## src/rtl/fe_fifo_arbiter.sv

```systemverilog
// Two-requester write arbiter for the front-end capture FIFO: per-source queues,
// round-robin grant, TIME-packet lock, saturating drop counters, sticky overflow.
module fe_fifo_arbiter #(
    parameter int unsigned pTIME_WIDTH = 16,
    parameter int unsigned pDEPTH      = 4,
    parameter int unsigned pDROP_WIDTH = 16,
    parameter logic [1:0]  pCMD_TIME   = 2'd2
) (
    input  logic                   fe_clk,
    input  logic                   reset_n,
    input  logic                   I_arm,
    input  logic                   I_a_wr,
    input  logic [pTIME_WIDTH-1:0] I_a_time,
    input  logic [1:0]             I_a_cmd,
    input  logic                   I_b_wr,
    input  logic [pTIME_WIDTH-1:0] I_b_time,
    input  logic [1:0]             I_b_cmd,
    input  logic                   I_fifo_full,
    output logic                   O_fifo_wr,
    output logic [pTIME_WIDTH-1:0] O_fifo_time,
    output logic [1:0]             O_fifo_cmd,
    output logic                   O_fifo_src,
    output logic [pDROP_WIDTH-1:0] O_a_drops,
    output logic [pDROP_WIDTH-1:0] O_b_drops,
    output logic                   O_overflow
);

    localparam int unsigned AW = $clog2(pDEPTH);
    localparam int unsigned EW = pTIME_WIDTH + 2;

    logic                arm_r;
    logic                arm_rise;
    logic                last_grant;
    logic                lock_on;
    logic                lock_src;
    logic                sel;
    logic                pop;
    logic [1:0]          ne;
    logic [1:0]          full;
    logic [1:0]          wr;
    logic [1:0]          pop_s;
    logic [1:0]          push_ok;
    logic [1:0]          drop;
    logic [1:0][EW-1:0]  din;
    logic [1:0][EW-1:0]  head;
    logic [EW-1:0]       pop_entry;

    assign arm_rise = I_arm & ~arm_r;
    assign wr       = {I_b_wr, I_a_wr};
    assign din[0]   = {I_a_time, I_a_cmd};
    assign din[1]   = {I_b_time, I_b_cmd};

    for (genvar g = 0; g < 2; g++) begin : g_q
        logic [EW-1:0] mem [pDEPTH];
        logic [AW-1:0] wptr;
        logic [AW-1:0] rptr;
        logic [AW:0]   cnt;

        always_ff @(posedge fe_clk) begin
            if (push_ok[g]) mem[wptr] <= din[g];
        end

        always_ff @(posedge fe_clk or negedge reset_n) begin
            if (!reset_n) begin
                wptr <= '0;
                rptr <= '0;
                cnt  <= '0;
            end else if (arm_rise) begin
                wptr <= '0;
                rptr <= '0;
                cnt  <= '0;
            end else begin
                if (push_ok[g]) wptr <= wptr + 1'b1;
                if (pop_s[g])   rptr <= rptr + 1'b1;
                if (push_ok[g] && !pop_s[g])      cnt <= cnt + 1'b1;
                else if (!push_ok[g] && pop_s[g]) cnt <= cnt - 1'b1;
            end
        end

        // Power-of-2 depth: the count MSB is set only when the queue is full.
        assign ne[g]   = |cnt;
        assign full[g] = cnt[AW];
        assign head[g] = mem[rptr];
    end

    always_comb begin
        sel = last_grant;
        if (lock_on && ne[lock_src])  sel = lock_src;
        else if (ne[0] && !ne[1])     sel = 1'b0;
        else if (!ne[0] && ne[1])     sel = 1'b1;
        else                          sel = ~last_grant;
        pop       = ~I_fifo_full & (|ne) & ~arm_rise;
        pop_s     = pop ? (sel ? 2'b10 : 2'b01) : 2'b00;
        push_ok   = wr & (~full | pop_s) & {2{~arm_rise}};
        drop      = wr & ~(~full | pop_s) & {2{~arm_rise}};
        pop_entry = head[sel];
    end

    always_ff @(posedge fe_clk or negedge reset_n) begin
        if (!reset_n) begin
            arm_r       <= 1'b0;
            last_grant  <= 1'b1;
            lock_on     <= 1'b0;
            lock_src    <= 1'b0;
            O_fifo_wr   <= 1'b0;
            O_fifo_time <= '0;
            O_fifo_cmd  <= '0;
            O_fifo_src  <= 1'b0;
            O_a_drops   <= '0;
            O_b_drops   <= '0;
            O_overflow  <= 1'b0;
        end else begin
            arm_r <= I_arm;
            if (arm_rise) begin
                last_grant <= 1'b1;
                lock_on    <= 1'b0;
                lock_src   <= 1'b0;
                O_fifo_wr  <= 1'b0;
                O_a_drops  <= '0;
                O_b_drops  <= '0;
                O_overflow <= 1'b0;
            end else begin
                O_fifo_wr <= pop;
                if (pop) begin
                    O_fifo_time <= pop_entry[EW-1:2];
                    O_fifo_cmd  <= pop_entry[1:0];
                    O_fifo_src  <= sel;
                    last_grant  <= sel;
                    // A TIME pop pins the next grant to the same source.
                    if (pop_entry[1:0] == pCMD_TIME) begin
                        lock_on  <= 1'b1;
                        lock_src <= sel;
                    end else begin
                        lock_on  <= 1'b0;
                    end
                end else if (lock_on && !ne[lock_src]) begin
                    lock_on <= 1'b0;
                end
                if (drop[0] && O_a_drops != '1) O_a_drops <= O_a_drops + 1'b1;
                if (drop[1] && O_b_drops != '1) O_b_drops <= O_b_drops + 1'b1;
                if (|drop) O_overflow <= 1'b1;
            end
        end
    end

endmodule

```

## config.mk

```make
export PLATFORM = ihp-sg13g2
export DESIGN_NAME = fe_fifo_arbiter
export DESIGN_NICKNAME = d
export VERILOG_FILES = /design/src/rtl/fe_fifo_arbiter.sv
export SDC_FILE = /design/constraint.sdc
export NUM_CORES = 1
export LEC_CHECK = 0
export BUFFER_PORTS_ARGS = -buffer_cell sg13g2_buf_2
export CORE_ASPECT_RATIO = 1.4
export CORE_UTILIZATION = 59
export DETAILED_ROUTE_END_ITERATION = 10
export HOLD_SLACK_MARGIN = 0.08
export PLACE_DENSITY = 0.8
export SLEW_MARGIN = 10
export SYNTH_ARGS = -nofsm -noshare
export SYNTH_HDL_FRONTEND = slang
export SYNTH_SLANG_ARGS = --single-unit
```

## constraint.sdc

```tcl
create_clock -name fe_clk -period 1.6 [get_ports fe_clk]
set_clock_uncertainty 0.05 [all_clocks]
set_input_delay 0.08 -clock fe_clk [delete_from_list [all_inputs] [get_ports fe_clk]]
set_output_delay 0.08 -clock fe_clk [all_outputs]
set_load 0.01 [all_outputs]
```

# Word level (Yosys, flattened, before mapping)
# Memory sizes are Yosys's and may differ from the RTL's.
# Index checks and enable logic that the tools add are counted.
dict set report op_classes {
  n_addsub 10
  n_mul 0
  n_div 0
  magnitude_cmp 2
  eq_ne 3
  shifts 0
  muxes 43
  n_bitwise 14
  n_reduce_logical 35
}
# op count
set ops {}
lappend ops {{16-bit two-way mux} 4}
lappend ops {{18-bit two-way mux} 2}
lappend ops {{16-bit by 1-bit adder with 16-bit output (second input constant)} 2}
lappend ops {{16-bit inequality test (second input constant)} 2}
lappend ops {{1-bit two-way mux} 21}
lappend ops {{2-bit two-way mux} 10}
lappend ops {{3-bit two-way mux} 6}
lappend ops {{2-bit nonzero test} 9}
lappend ops {{1-bit logical AND} 10}
lappend ops {{3-bit nonzero test} 3}
lappend ops {{2-bit by 1-bit adder with 2-bit output (second input constant)} 4}
lappend ops {{2-bit bitwise AND} 4}
lappend ops {{1-bit zero test} 7}
lappend ops {{3-bit by 1-bit adder with 3-bit output (second input constant)} 2}
lappend ops {{3-bit OR reduction} 2}
lappend ops {{6-bit OR reduction} 1}
lappend ops {{3-bit by 1-bit subtractor with 3-bit output (second input constant)} 2}
lappend ops {{1-bit by 2-bit < comparator with 1-bit output (second input constant)} 2}
lappend ops {{1-bit NOT} 4}
lappend ops {{2-bit NOT} 2}
lappend ops {{2-bit AND reduction} 2}
lappend ops {{1-bit bitwise AND} 3}
lappend ops {{2-bit equality test (second input constant)} 1}
lappend ops {{2-bit bitwise OR} 1}
lappend ops {{2-bit OR reduction} 1}
dict set report totals {
  regBits 71
  latch_bits 0
  ram_bits 144
  mem_bits_ro 0
  in_bits 42
  out_inout_bits 53
  elab_cells 126
  n_memories 2
}
# name words word_bits read_ports rd_clocked_by_memory_dff write_ports line
set memory_table {}
lappend memory_table {{g_q[0].mem} 4 18 1 0 1 54} ;# logic [EW-1:0] mem [pDEPTH];
lappend memory_table {{g_q[1].mem} 4 18 1 0 1 54}

# Depth between registers and ports, before layout
# Gate-level depths: netlist of the first run.
dict set report logic_depth {
  ltp_word 16
  depth_mapped 12
}

# Least setup slack after synthesis of the first run
# Ideal clock, no wire load.
dict set report synth_path {
  path_type {reg-to-reg}
  start {reg lock_on}
  end {mem g_q[1].mem[2][10] in the netlist's numbering}
  setup_ps 122
  t_arrival_ps 1246
  required_ps 1428
  setup_slack_ps 182
  stages_incl_launch_ff 9
  path_buffers 4
  synth_period_minus_slack_ps 1418
  cell_sequence {dfrbpq_1 -> buf_4 -> mux2_1 -> a221oi_1 -> buf_2 -> or4_1 -> buf_2 -> buf_2 -> mux2_1}
}
dict set report synth_via {
  elab_chain_cells 9
}
# item line
set synth_rtl {}
lappend synth_rtl {{from (decl)} 34} ;# logic lock_on;
lappend synth_rtl {{from (signal assigned)} 103} ;# lock_on <= 1'b0;
lappend synth_rtl {{from (signal assigned)} 116} ;# lock_on <= 1'b0;
lappend synth_rtl {{from (signal assigned)} 131} ;# lock_on <= 1'b1;
lappend synth_rtl {{1-bit logical AND} 88} ;# if (lock_on && ne[lock_src]) sel = lock_src;
lappend synth_rtl {{1-bit two-way mux} 88}
lappend synth_rtl {{2-bit two-way mux (2 in a row)} 93} ;# pop_s = pop ? (sel ? 2'b10 : 2'b01) : 2'b00;
lappend synth_rtl {{2-bit bitwise OR} 94} ;# push_ok = wr & (~full | pop_s) & {2{~arm_rise}};
lappend synth_rtl {{2-bit bitwise AND (2 in a row)} 94}
lappend synth_rtl {{1-bit two-way mux} 60} ;# if (push_ok[g]) mem[wptr] <= din[g];
lappend synth_rtl {{1-bit two-way mux (implied by the code)} 60}
lappend synth_rtl {{to (decl)} 54}
# Every way passes these cells.

# Worst setup path in the final report of the first run
dict set report layout_path {
  start {reg lock_on}
  end {reg O_b_drops[8]}
}
dict set report layout_via {
  elab_chain_cells 10
}
# item line
set layout_rtl {}
lappend layout_rtl {{1-bit logical AND} 88}
lappend layout_rtl {{1-bit two-way mux} 88}
lappend layout_rtl {{2-bit two-way mux (2 in a row)} 93}
lappend layout_rtl {{2-bit bitwise OR} 95} ;# drop = wr & ~(~full | pop_s) & {2{~arm_rise}};
lappend layout_rtl {{2-bit NOT} 95}
lappend layout_rtl {{2-bit bitwise AND (2 in a row)} 95}
lappend layout_rtl {{1-bit logical AND} 140} ;# if (drop[1] && O_b_drops != '1) O_b_drops <= O_b_drops + 1'b1;
lappend layout_rtl {{2-bit nonzero test (no source line)} -}
lappend layout_rtl {{to (signal assigned)} 140}
lappend layout_rtl {{to (decl)} 24} ;# output logic [pDROP_WIDTH-1:0] O_b_drops,
# Every way passes these cells.
# A chain may end at the register's enable or synchronous reset.

==> summary.md, run 1 <==
| Metric | Value |
|---|---|
| Die Y | 247 µm |
| Period utilization | 96.6% |
| Final hold violations | 0 |
| Most frequent CP cell | buf_2 |
| RSZ-0062 raised after global routing | yes |
| Netlist Area Pre-Place | between 0.015 and 0.02 mm² |
| Register area share after synthesis | 55.8% |
| Max-fanout violation count | 0 |
| Fillers | 1253 |
| Avg Synthesized Cell Area | 23.1 µm² |
| # DRC | 0 |
| Post-synthesis register bit count | approximately 220 |
| Yosys cell types | 36 |
| Final net count | 1206 |
| ANT nets after route | 0 |
| Biggest area consumer among synthesized cells | dfrbpq_1 |
| Cts bufs inserted | 32 |
| # IOs | 95 |
| Hold Crit Class | in2reg |
| Dpl cells | 1079 |
| VDD IR-drop max | 0.00808 V |
| DP Area | 0.0207 mm² |
| CTS tree | done |
| Initial antenna violation count | 0 |
| Gr usage total | around a tenth |
| Number of port buffers | 94 |
| Syn-to-layout area delta | 21.4% |
| ANT cells | 0 |
| Top cell type's share of synthesized area | 55.8% |
| Depth of the CTS H-tree | 2 |
| Final worst setup slack | between 0.05 and 0.06 ns |
| Clock-pin transition on the worst setup and hold timing paths | ~0.030 ns |
| Vias per cell | slightly above 6 |
| CP peak stage delay | 0.31 ns |
| WL final | between 30000 and 40000 µm |
| Leakage | between 700 and 800 nW |
| Setup-failing EPs final | 0 |
| Largest net degree at the start of global routing | 9 |
| Placer Congestion | 0.498 |
| Initial Utilization | 60.2% |
| CORE AREA | roughly 0.031 mm² |
| First-pass GRT wire length | between 50000 and 60000 µm |
| Bufs and invs on worst path | 2 |
| # rows | 55 |
| Longest Clk Path Bufs | 3 |
| Synth Instances | 817 |
| Crit end category | flip-flop |
| Post-DP HPWL | 24600 µm |
| Die width | between 150 and 200 µm |
| Detailed Route Iter0 Violations | 378 |
| Routed vias | 7144 |
| Vias in the first global route | ~7300 |
| Worst EP required | about 1.7 ns |
| Slew at the pin closest to its max-slew limit | 0.391 ns |
| Fin cells | 1164 |
| Status | finished, final reports clean |
| Commonest non-fill, non-tap cells in the layout | 212 x dfrbpq_1, 159 x mux2_1, 144 x tiehi |
| CP max stage cell | a221oi_1 |
| Fmax | 647 MHz |
| Max-cap violations | 0 |
| Max-slew headroom | between 80% and 90% |
| CP Data Arrival Time | roughly 1.7 ns |
| Post-Layout Inst Area | 0.0229 mm² |
| Number of well taps | 0 |
| Average wire per standard cell | 28.6 µm |
| Critical-path cell list | mux2_1 > a221oi_1 > buf_2 > nand4_1 > buf_2 > or3_1 > a21oi_2 |
| Final Power | just over 20 mW |
| Skew-Pair Late Insertion Delay | 0.29 ns |
| Sink Count | 215 |
| Critical path class | reg2reg |
| Worst-path maximum fanout | 7 |
| Commonest non-fill, non-tap cell in the layout | dfrbpq_1 |
| CTS root buf | buf_8 |
| Most used DFF post-synth | dfrbpq_1 |
| Startpoint types | flip-flop |
| PwrDens | 897 mW/mm² |
| Fin. max-slew vios | 0 |
| Die area | 0.0459 mm² |
| Router iterations before antenna repair | 4 |
| Place WS | between 0.02 and 0.025 ns |
| Remaining Overflow, GRT | 0 |
| Worst path top cell family by delay | compound AO/OA/AOI/OAI gates |
| Minimum clock period | roughly 1.5 ns |
| Ranking of synthesized cells by area | dfrbpq_1 56%, mux2_1 15%, mux4_1 7.3%, nand3_1 2.5%, nand2_1 1.6% |
| Ys Warns | 1 |
| Share of cells above drive strength 1 | 16.0% |
==> registers in the layout, indices dropped and copies added (netlist names), 2 cells and up <==
signal       cells
O_a_drops       16
O_b_drops       16
O_fifo_cmd       2
O_fifo_time     16
g_q.cnt          6
g_q.mem        144
g_q.rptr         4
g_q.wptr         4
==> worst min-delay path, stage by stage <==
cell	delay [ns]
buf_2	0.06
and2_1	0.11
nand4_1	0.08
or3_1	0.08
a21oi_1	0.06
==> logic make-up (layout without fill, tap and decap cells) <==
family | count (synthesis) | count (layout) | share of synthesized area (%)
flip-flops | 215 | 215 | 55.8
AND/OR/NAND/NOR | 232 | 232 | 11.6
multiplexers | 195 | 195 | 22.6
XOR/XNOR | 8 | 8 | 0.616
buffers and inverters | 91 | 295 | 5.29
other | 1 | 144 | 0.0385
AO/OA/AOI/OAI | 75 | 75 | 4.00
==> path summary, 6_finish.rpt <==
check | cells past startpoint | start | endpoint | slack, ns
max reg2reg | 7 | lock_on | O_b_drops[8] | 0.05
max in group asynchronous | 4 | reset_n | O_fifo_time[11] | 0.61
min reg2reg | 2 | O_overflow | O_overflow | 0.26
max | 7 | lock_on | O_b_drops[8] | 0.05
min in group asynchronous | 2 | reset_n | O_b_drops[8] | 0.32
min | 5 | I_b_wr | O_b_drops[12] | 0.17
==> area by class of cell <==
class	count	area [µm²]	area share, %
sequential	215	10500	46.0
multi-input combinational	510	7360	32.2
timing repair buffer	237	2420	10.6
clock buffer	33	1390	6.06
tie	144	1050	4.56
inverter	24	143	0.626
clock inverter	1	5.44	0.0238
==> cell usage after synthesis, drive strengths merged (3+ instances only) <==
cell	count
inv	24
nand2	42
and2	14
nor2	33
nand2b	4
xnor2	7
or2	3
dfrbpq	215
a21oi	34
or3	19
o21ai	30
nor2b	5
nand4	22
nand3	51
nor3	14
buf	67
and3	9
nand3b	5
a221oi	5
a21o	5
nor4	3
and4	3
or4	5
mux4	36
mux2	159
==> stage by stage <==
step                      util (%)  setup TNS (ns)  hold WS [ns]
after CTS                     72.6               0         0.140
final                         73.1               0         0.174
after global placement        66.0               0         0.142
after floorplan                  -               0        0.0622
after global routing          73.1          -0.146         0.183
after detailed placement      66.0               0         0.144
==> report_power, final <==
part | internal [mW] | switching, mW
clock network | 2.76 | 1.48
logic | 2.88 | 2.07
registers | 10.4 | 0.960
total | 16.0 | 4.50
==> layer usage <==
metal | GRT usage [%] | vias up | routed length (µm)
Metal1 | - | 3714 | -
Metal2 | 25.4 | 3278 | 19100
Metal3 | 13.3 | 150 | 13200
Metal4 | 0.254 | 2 | 963
Metal5 | 0 | - | 13
==> repair_timing <==
item                                    in CTS  in global routing
pin swaps                                    1                  4
endpoints found under the setup margin      12                160
hold buffers                                40                  0
gates cloned                                 0                  0
hold endpoints to repair                   151                  0
gates resized for setup                      3                 23
setup buffers                                0                 11
(Power assumes the default switching activity.)
==> inputs of run 2 (changes only) <==
- MAX_ROUTING_LAYER: default -> Metal4
==> run 2 against run 1 <==
Sequential power about the same. Power about the same. Die area unchanged. Via count decreased by 0.53%. Wire length decreased by 0.22%. Critical endpoint unchanged. Highest routed layer is now Metal4.
==> summary.md, run 2 (same netlist as run 1, synthesis figures left out) <==
| Metric | Value |
|---|---|
| # rows | 55 (unchanged) |
| Final hold slack | 0.148 ns (-0.0260 ns) |
| Average wire per standard cell | 28.5 µm (-0.22%) |
| Longest Clk Path Bufs | 3 (unchanged) |
| Number of port buffers | 94 (unchanged) |
| Startpoint types | flip-flop |
| WL final | 33200 µm (-0.22%) |
| CTS tree | done |
| Cts bufs inserted | 32 (unchanged) |
| Hold Crit Class | in2reg |
| Fin. max-slew vios | 0 (unchanged) |
| Gr usage total | 13.0% (+3.5 points) |
| Setup TNS | 0 ns (unchanged) |
| Syn-to-layout area delta | 21.4% (about the same) |
| Post-DP HPWL | 24600 µm (unchanged) |
| Most flops, register | g_q.mem |
| Initial Utilization | 60.2% (unchanged) |
| ANT nets after route | 0 (unchanged) |
| Worst EP required | 1.72 ns (about the same) |
| RSZ-0062 raised after global routing | yes |
| WL Metal4 | 1000 µm (+4.0%) |
| Vias per cell | 6.10 (-0.53%) |
| Reg2reg path depth | 7 (unchanged) |
| # IOs | 95 (unchanged) |
| Max-slew headroom | 84.2% (-0.20 points) |
| Crit end category | flip-flop |
| Leakage | 707 nW (about the same) |
| # DRC | 0 (unchanged) |
| Final net count | 1206 (unchanged) |
| Min-Delay Endpoint | g_q[1].wptr[1] |
| Routed vias | 7106 (-0.53%) |
| Length of routed wiring on Metal2 | 19000 µm (-0.55%) |
| Metal3 Routed Length | 13200 µm (about the same) |
| Hold Crit Start | I_b_wr |
| Minimum clock period | 1.54 ns (-0.00582 ns) |
| Share of cells above drive strength 1 | 15.8% (-0.17 points) |
| Final hold violations | 0 (unchanged) |
| VDD IR-drop max | 0.00806 V (-0.33%) |
| Vias in the first global route | 7355 (+0.26%) |
| Hold depth | 5 (unchanged) |
| Clock-pin transition on the worst setup and hold timing paths | 0.03 ns (about the same) |
| Status | finished, final reports clean |
| Commonest non-fill, non-tap cells in the layout | 212 x dfrbpq_1, 159 x mux2_1, 144 x tiehi |
| Place WS | 0.0201 ns (unchanged) |
| Final Util | 73.1% (about the same) |
| ANT cells | 0 (unchanged) |
| Slew at the pin closest to its max-slew limit | 0.396 ns (+0.00509 ns) |
| Reg-to-reg setup timing slack | 0.06 ns (about the same) |
| Router iterations before antenna repair | 4 (unchanged) |
| Fmax | 649 MHz (+0.38%) |
| CTS root buf | buf_8 |
| Critical path class | reg2reg |
| Die Y | 247 µm (unchanged) |
| Post-Layout Inst Area | 0.0229 mm² (about the same) |
| Final worst setup slack | 0.0600 ns (+0.00582 ns) |
| Period utilization | 96.3% (-0.36 points) |
| Reg2reg start | lock_on |
| Largest net degree at the start of global routing | 9 (unchanged) |
| Commonest non-fill, non-tap cell in the layout | dfrbpq_1 |
| Die width | 186 µm (unchanged) |
| Worst-path maximum fanout | 7 (unchanged) |
| Max FFs per register | 144 (unchanged) |
| Depth of the CTS H-tree | 2 (unchanged) |
| DP Area | 0.0207 mm² (unchanged) |
| Remaining Overflow, GRT | 0 (unchanged) |
| Skew-Pair Late Insertion Delay | 0.29 ns (about the same) |
| Number of well taps | 0 (unchanged) |
| Max-cap violations | 0 (unchanged) |
| CP Data Arrival Time | 1.66 ns (about the same) |
| Die area | 0.0459 mm² (unchanged) |
| PwrDens | 897 mW/mm² (about the same) |
| Setup-failing EPs final | 0 (unchanged) |
| Sink Count | 215 (unchanged) |
| CORE AREA | 0.0313 mm² (unchanged) |
| Placer Congestion | 0.617 (+24%) |
| Max-fanout violation count | 0 (unchanged) |
| Worst R2R End | O_b_drops[8] |
| First-pass GRT wire length | 51600 µm (+0.29%) |
| Initial antenna violation count | 0 (unchanged) |
| Detailed Route Iter0 Violations | 348 (-7.9%) |
run 2: changes by cell type in the layout (fill, tap and decap cells not counted):
cell | previous run | this run
nor2_2 | 3 | 1
nor2_1 | 30 | 32
run 2: worst max-delay path by stage:
stage,start,cells past startpoint,endpoint
after floorplan,lock_on,8,g_q[1].mem[2][10]
after detailed placement,g_q[0].cnt[2],9,O_a_drops[8]
after CTS,g_q[0].cnt[2],9,O_a_drops[8]
after global placement,g_q[0].cnt[2],9,O_a_drops[5]
after global routing,lock_on,7,O_b_drops[8]
final,lock_on,7,O_b_drops[8]
run 2: layout make-up:
type	instances	area, µm²
clock buffers	33	1390
clock inverters	1	5.44
fillers	1255	8440
inverters	24	143
multi-input cells	510	7360
flip-flops and latches	215	10500
tie cells	144	1050
repair buffers	237	2420
run 2: what timing repair did:
action	in CTS	in global routing
setup buffers	0	11
endpoints found under the setup margin	12	158
hold endpoints to repair	151	0
gates resized for setup	3	21
pin swaps	1	4
hold buffers	40	0
run 2: worst max-delay path, cell delays in order, from the launching register on:
cell      delay [ns]
dfrbpq_2        0.20
mux2_1          0.19
a221oi_1        0.31
buf_2           0.16
nand4_1         0.14
buf_2           0.15
or3_1           0.15
a21oi_2         0.07
run 2: metrics by stage:
stage	std cells	power (mW)
2_1_floorplan	960	14.8
3_3_place_gp	1079	15.9
3_5_place_dp	1079	16.1
4_1_cts	1153	20.5
5_1_grt	1164	21.3
6_report	1164	20.5
run 2: per-layer routing:
metal / part of all wire (%) / GRT usage (%) / vias up
Metal5: 0 / - / -
Metal4: 3.0 / 0.254 / 0
Metal3: 40 / 13.4 / 146
Metal2: 57 / 25.4 / 3243
Metal1: - / - / 3717
run 2: power breakdown:
group	total, mW	internal, mW	switching (mW)
Clock	4.23	2.76	1.48
Sequential	11.4	10.4	0.962
Combinational	4.94	2.88	2.06
==> inputs of run 3 (changes only) <==
- CORE_UTILIZATION: 59 -> 57
- PLACE_DENSITY: 0.8 -> 0.77
- RECOVER_POWER: default -> 50
==> run 3 against run 2 <==
Global-route usage shrank 0.26 points. Register-to-register slack gained 0.03 ns. Sequential share of layout area grew 0.38 points. Combinational power shrank 3%. First-iteration DRC count grew 11%. Non-clock buffer count shrank 4.
==> summary.md, run 3 (same netlist as run 1, synthesis figures left out) <==
| Metric | Value |
|---|---|
| Switching share of power | 21.7% (-0.18 points) |
| Die area | 0.0472 mm² (+2.9%) |
| Die Y | 250 µm (+1.5%) |
| Clock-pin transition on the worst setup and hold timing paths | 0.03 ns (about the same) |
| Sink Count | 215 (unchanged) |
| Hold depth | 5 (unchanged) |
| Gate power share | 23.7% (-0.3 points) |
| Setup TNS | 0 ns (unchanged) |
| Setup-failing EPs final | 0 (unchanged) |
| Router iterations before antenna repair | 4 (unchanged) |
| Detailed Route Iter0 Violations | 386 (+11%) |
| Final Util | 70.0% (-3.0 points) |
| Routed vias | 6974 (-1.9%) |
| Startpoint types | flip-flop |
| PwrDens | 897 mW/mm² (about the same) |
| Final hold violations | 0 (unchanged) |
| Fin cells | 1160 (-0.34%) |
| Commonest non-fill, non-tap cell in the layout | dfrbpq_1 |
| Number of well taps | 0 (unchanged) |
| Max-fanout violation count | 0 (unchanged) |
| Worst EP required | 1.72 ns (about the same) |
| Reg2reg path depth | 7 (unchanged) |
| Most flops, register | g_q.mem |
| Status | finished, final reports clean |
| CORE AREA | 0.0324 mm² (+3.4%) |
| Most frequent CP cell | o21ai_1 |
| Largest net degree at the start of global routing | 9 (unchanged) |
| CTS root buf | buf_8 |
| VDD IR-drop max | 0.0203 V (+150%) |
| Cts bufs inserted | 32 (unchanged) |
| Skew-Pair Late Insertion Delay | 0.30 ns (about the same) |
| RSZ-0062 raised after global routing | no |
| ANT cells | 0 (unchanged) |
| Worst R2R End | g_q[0].mem[0][2] |
| Initial Utilization | 58.2% (-2.0 points) |
| Max-cap violations | 0 (unchanged) |
| # rows | 56 (+1.8%) |
| First-pass GRT wire length | 51000 µm (-1.2%) |
| Final Power | 20.3 mW (-0.87%) |
| Syn-to-layout area delta | 20.3% |
| Hold Crit Start | I_b_wr |
| CTS tree | done |
| Reg2reg start | last_grant |
| Place WS | -0.0144 ns (-0.0344 ns) |
| ANT nets after route | 0 (unchanged) |
| Critical-path cell list | or4_1 > o21ai_1 > o21ai_1 > buf_1 > a21oi_2 > buf_2 > mux2_1 |
| Reg-to-reg setup timing slack | 0.09 ns (+0.03 ns) |
| Longest Clk Path Bufs | 3 (unchanged) |
| # DRC | 0 (unchanged) |
| Fillers | 1388 (+11%) |
| # IOs | 95 (unchanged) |
| Number of port buffers | 94 (unchanged) |
| Post-DP HPWL | 24100 µm (-2.0%) |
| Die width | 189 µm (+1.4%) |
| Hold Crit Class | in2reg |
| Commonest non-fill, non-tap cells in the layout | 215 x dfrbpq_1, 159 x mux2_1, 144 x tiehi |
| Minimum clock period | 1.51 ns (-0.0283 ns) |
| Gr usage total | 12.8% (-0.26 points) |
| Max-slew headroom | 85.9% (+1.7 points) |
| Min-Delay Endpoint | O_b_drops[12] |
| Initial antenna violation count | 0 (unchanged) |
| Critical path class | reg2reg |
| Vias per cell | 6.01 (-1.5%) |
| CP Data Arrival Time | 1.63 ns (-0.03 ns) |
| Depth of the CTS H-tree | 2 (unchanged) |
| Register share of total power | 55.6% (+0.3 points) |
| Period utilization | 94.5% (-1.8 points) |
| CP max stage cell | or4_1 |
| Average wire per standard cell | 27.6 µm (-3.0%) |
| Worst-path maximum fanout | 7 (unchanged) |
| Final worst setup slack | 0.0883 ns (+0.0283 ns) |
| Share of cells above drive strength 1 | 9.40% (-6.4 points) |
| Placer Congestion | 0.633 (+2.6%) |
| Remaining Overflow, GRT | 0 (unchanged) |
| Fin. max-slew vios | 0 (unchanged) |
| Switching Power | 4.42 mW (-1.7%) |
| Leakage | 774 nW (+9.4%) |
| Final net count | 1202 (-0.33%) |
| CP peak stage delay | 0.24 ns (-0.07 ns) |
| Slew at the pin closest to its max-slew limit | 0.354 ns (-0.0420 ns) |
| Max FFs per register | 144 (unchanged) |
| WL final | 32100 µm (-3.4%) |
| Vias in the first global route | 7346 (-0.12%) |
| Fmax | 661 MHz (+1.9%) |
| Dpl cells | 1083 (+0.37%) |
| Crit end category | flip-flop |
| Internal | 15.9 mW (-0.64%) |
| Clock share of power | 20.8% (+0.2 points) |
## run 3: metrics by stage
stage / instance area (µm²) / hold slack, ns
after floorplan: 19900 / 0.0622
after global placement: 20700 / 0.145
after detailed placement: 20700 / 0.148
after CTS: 22800 / 0.109
after global routing: 22700 / 0.124
final: 22700 / 0.126
## run 3: power groups by stage
stage / clock network, mW / registers, mW / logic (mW)
global route: 4.45 / 11.5 / 5.24
finish: 4.23 / 11.3 / 4.81
detailed placement: 0 / 11.4 / 4.79
floorplan: 0 / 11.0 / 3.86
global placement: 0 / 11.3 / 4.69
CTS: 4.27 / 11.3 / 4.90
## run 3: how the worst max path moves through the flow
| stage | from | cells after the start | endpoint |
|---|---|---|---|
| 2_1_floorplan | lock_on | 8 | g_q[1].mem[2][10] |
| 3_3_place_gp | g_q[0].cnt[0] | 8 | g_q[1].mem[1][10] |
| 3_5_place_dp | g_q[0].cnt[0] | 8 | g_q[1].mem[1][12] |
| 4_1_cts | g_q[0].cnt[0] | 8 | g_q[1].mem[1][8] |
| 5_1_grt | g_q[0].cnt[2] | 7 | g_q[0].rptr[1] |
| 6_report | last_grant | 7 | g_q[0].mem[0][2] |
## run 3: what timing repair did
action                                 4_1_cts  5_1_grt
setup endpoints to repair                    7       94
resized for setup                            1        9
setup buffers                                0        3
hold buffers                                40        0
pin swaps                                    0        1
endpoints found under the hold margin      153        0
## run 3: layout make-up
cell class,count,area [µm²],share of cell area [%]
repair buffers,233,2240,9.88
inverters,24,143,0.632
multi-input cells,510,7340,32.3
flip-flops and latches,215,10500,46.4
clock buffers,33,1390,6.12
clock inverters,1,5.44,0.0240
tie cells,144,1050,4.60
## run 3: critical path: cells and delay by family (launching register included)
family          cells  cell delay (ns)
compound gates      3             0.35
buf+inv             2             0.33
flops               1             0.22
mux                 1             0.20
simple gates        1             0.24
## run 3: layer usage
metal	track usage (%)	routed length (µm)
Metal3	13.2	13300
Metal5	-	0
Metal2	24.9	18100
Metal4	0.00959	671
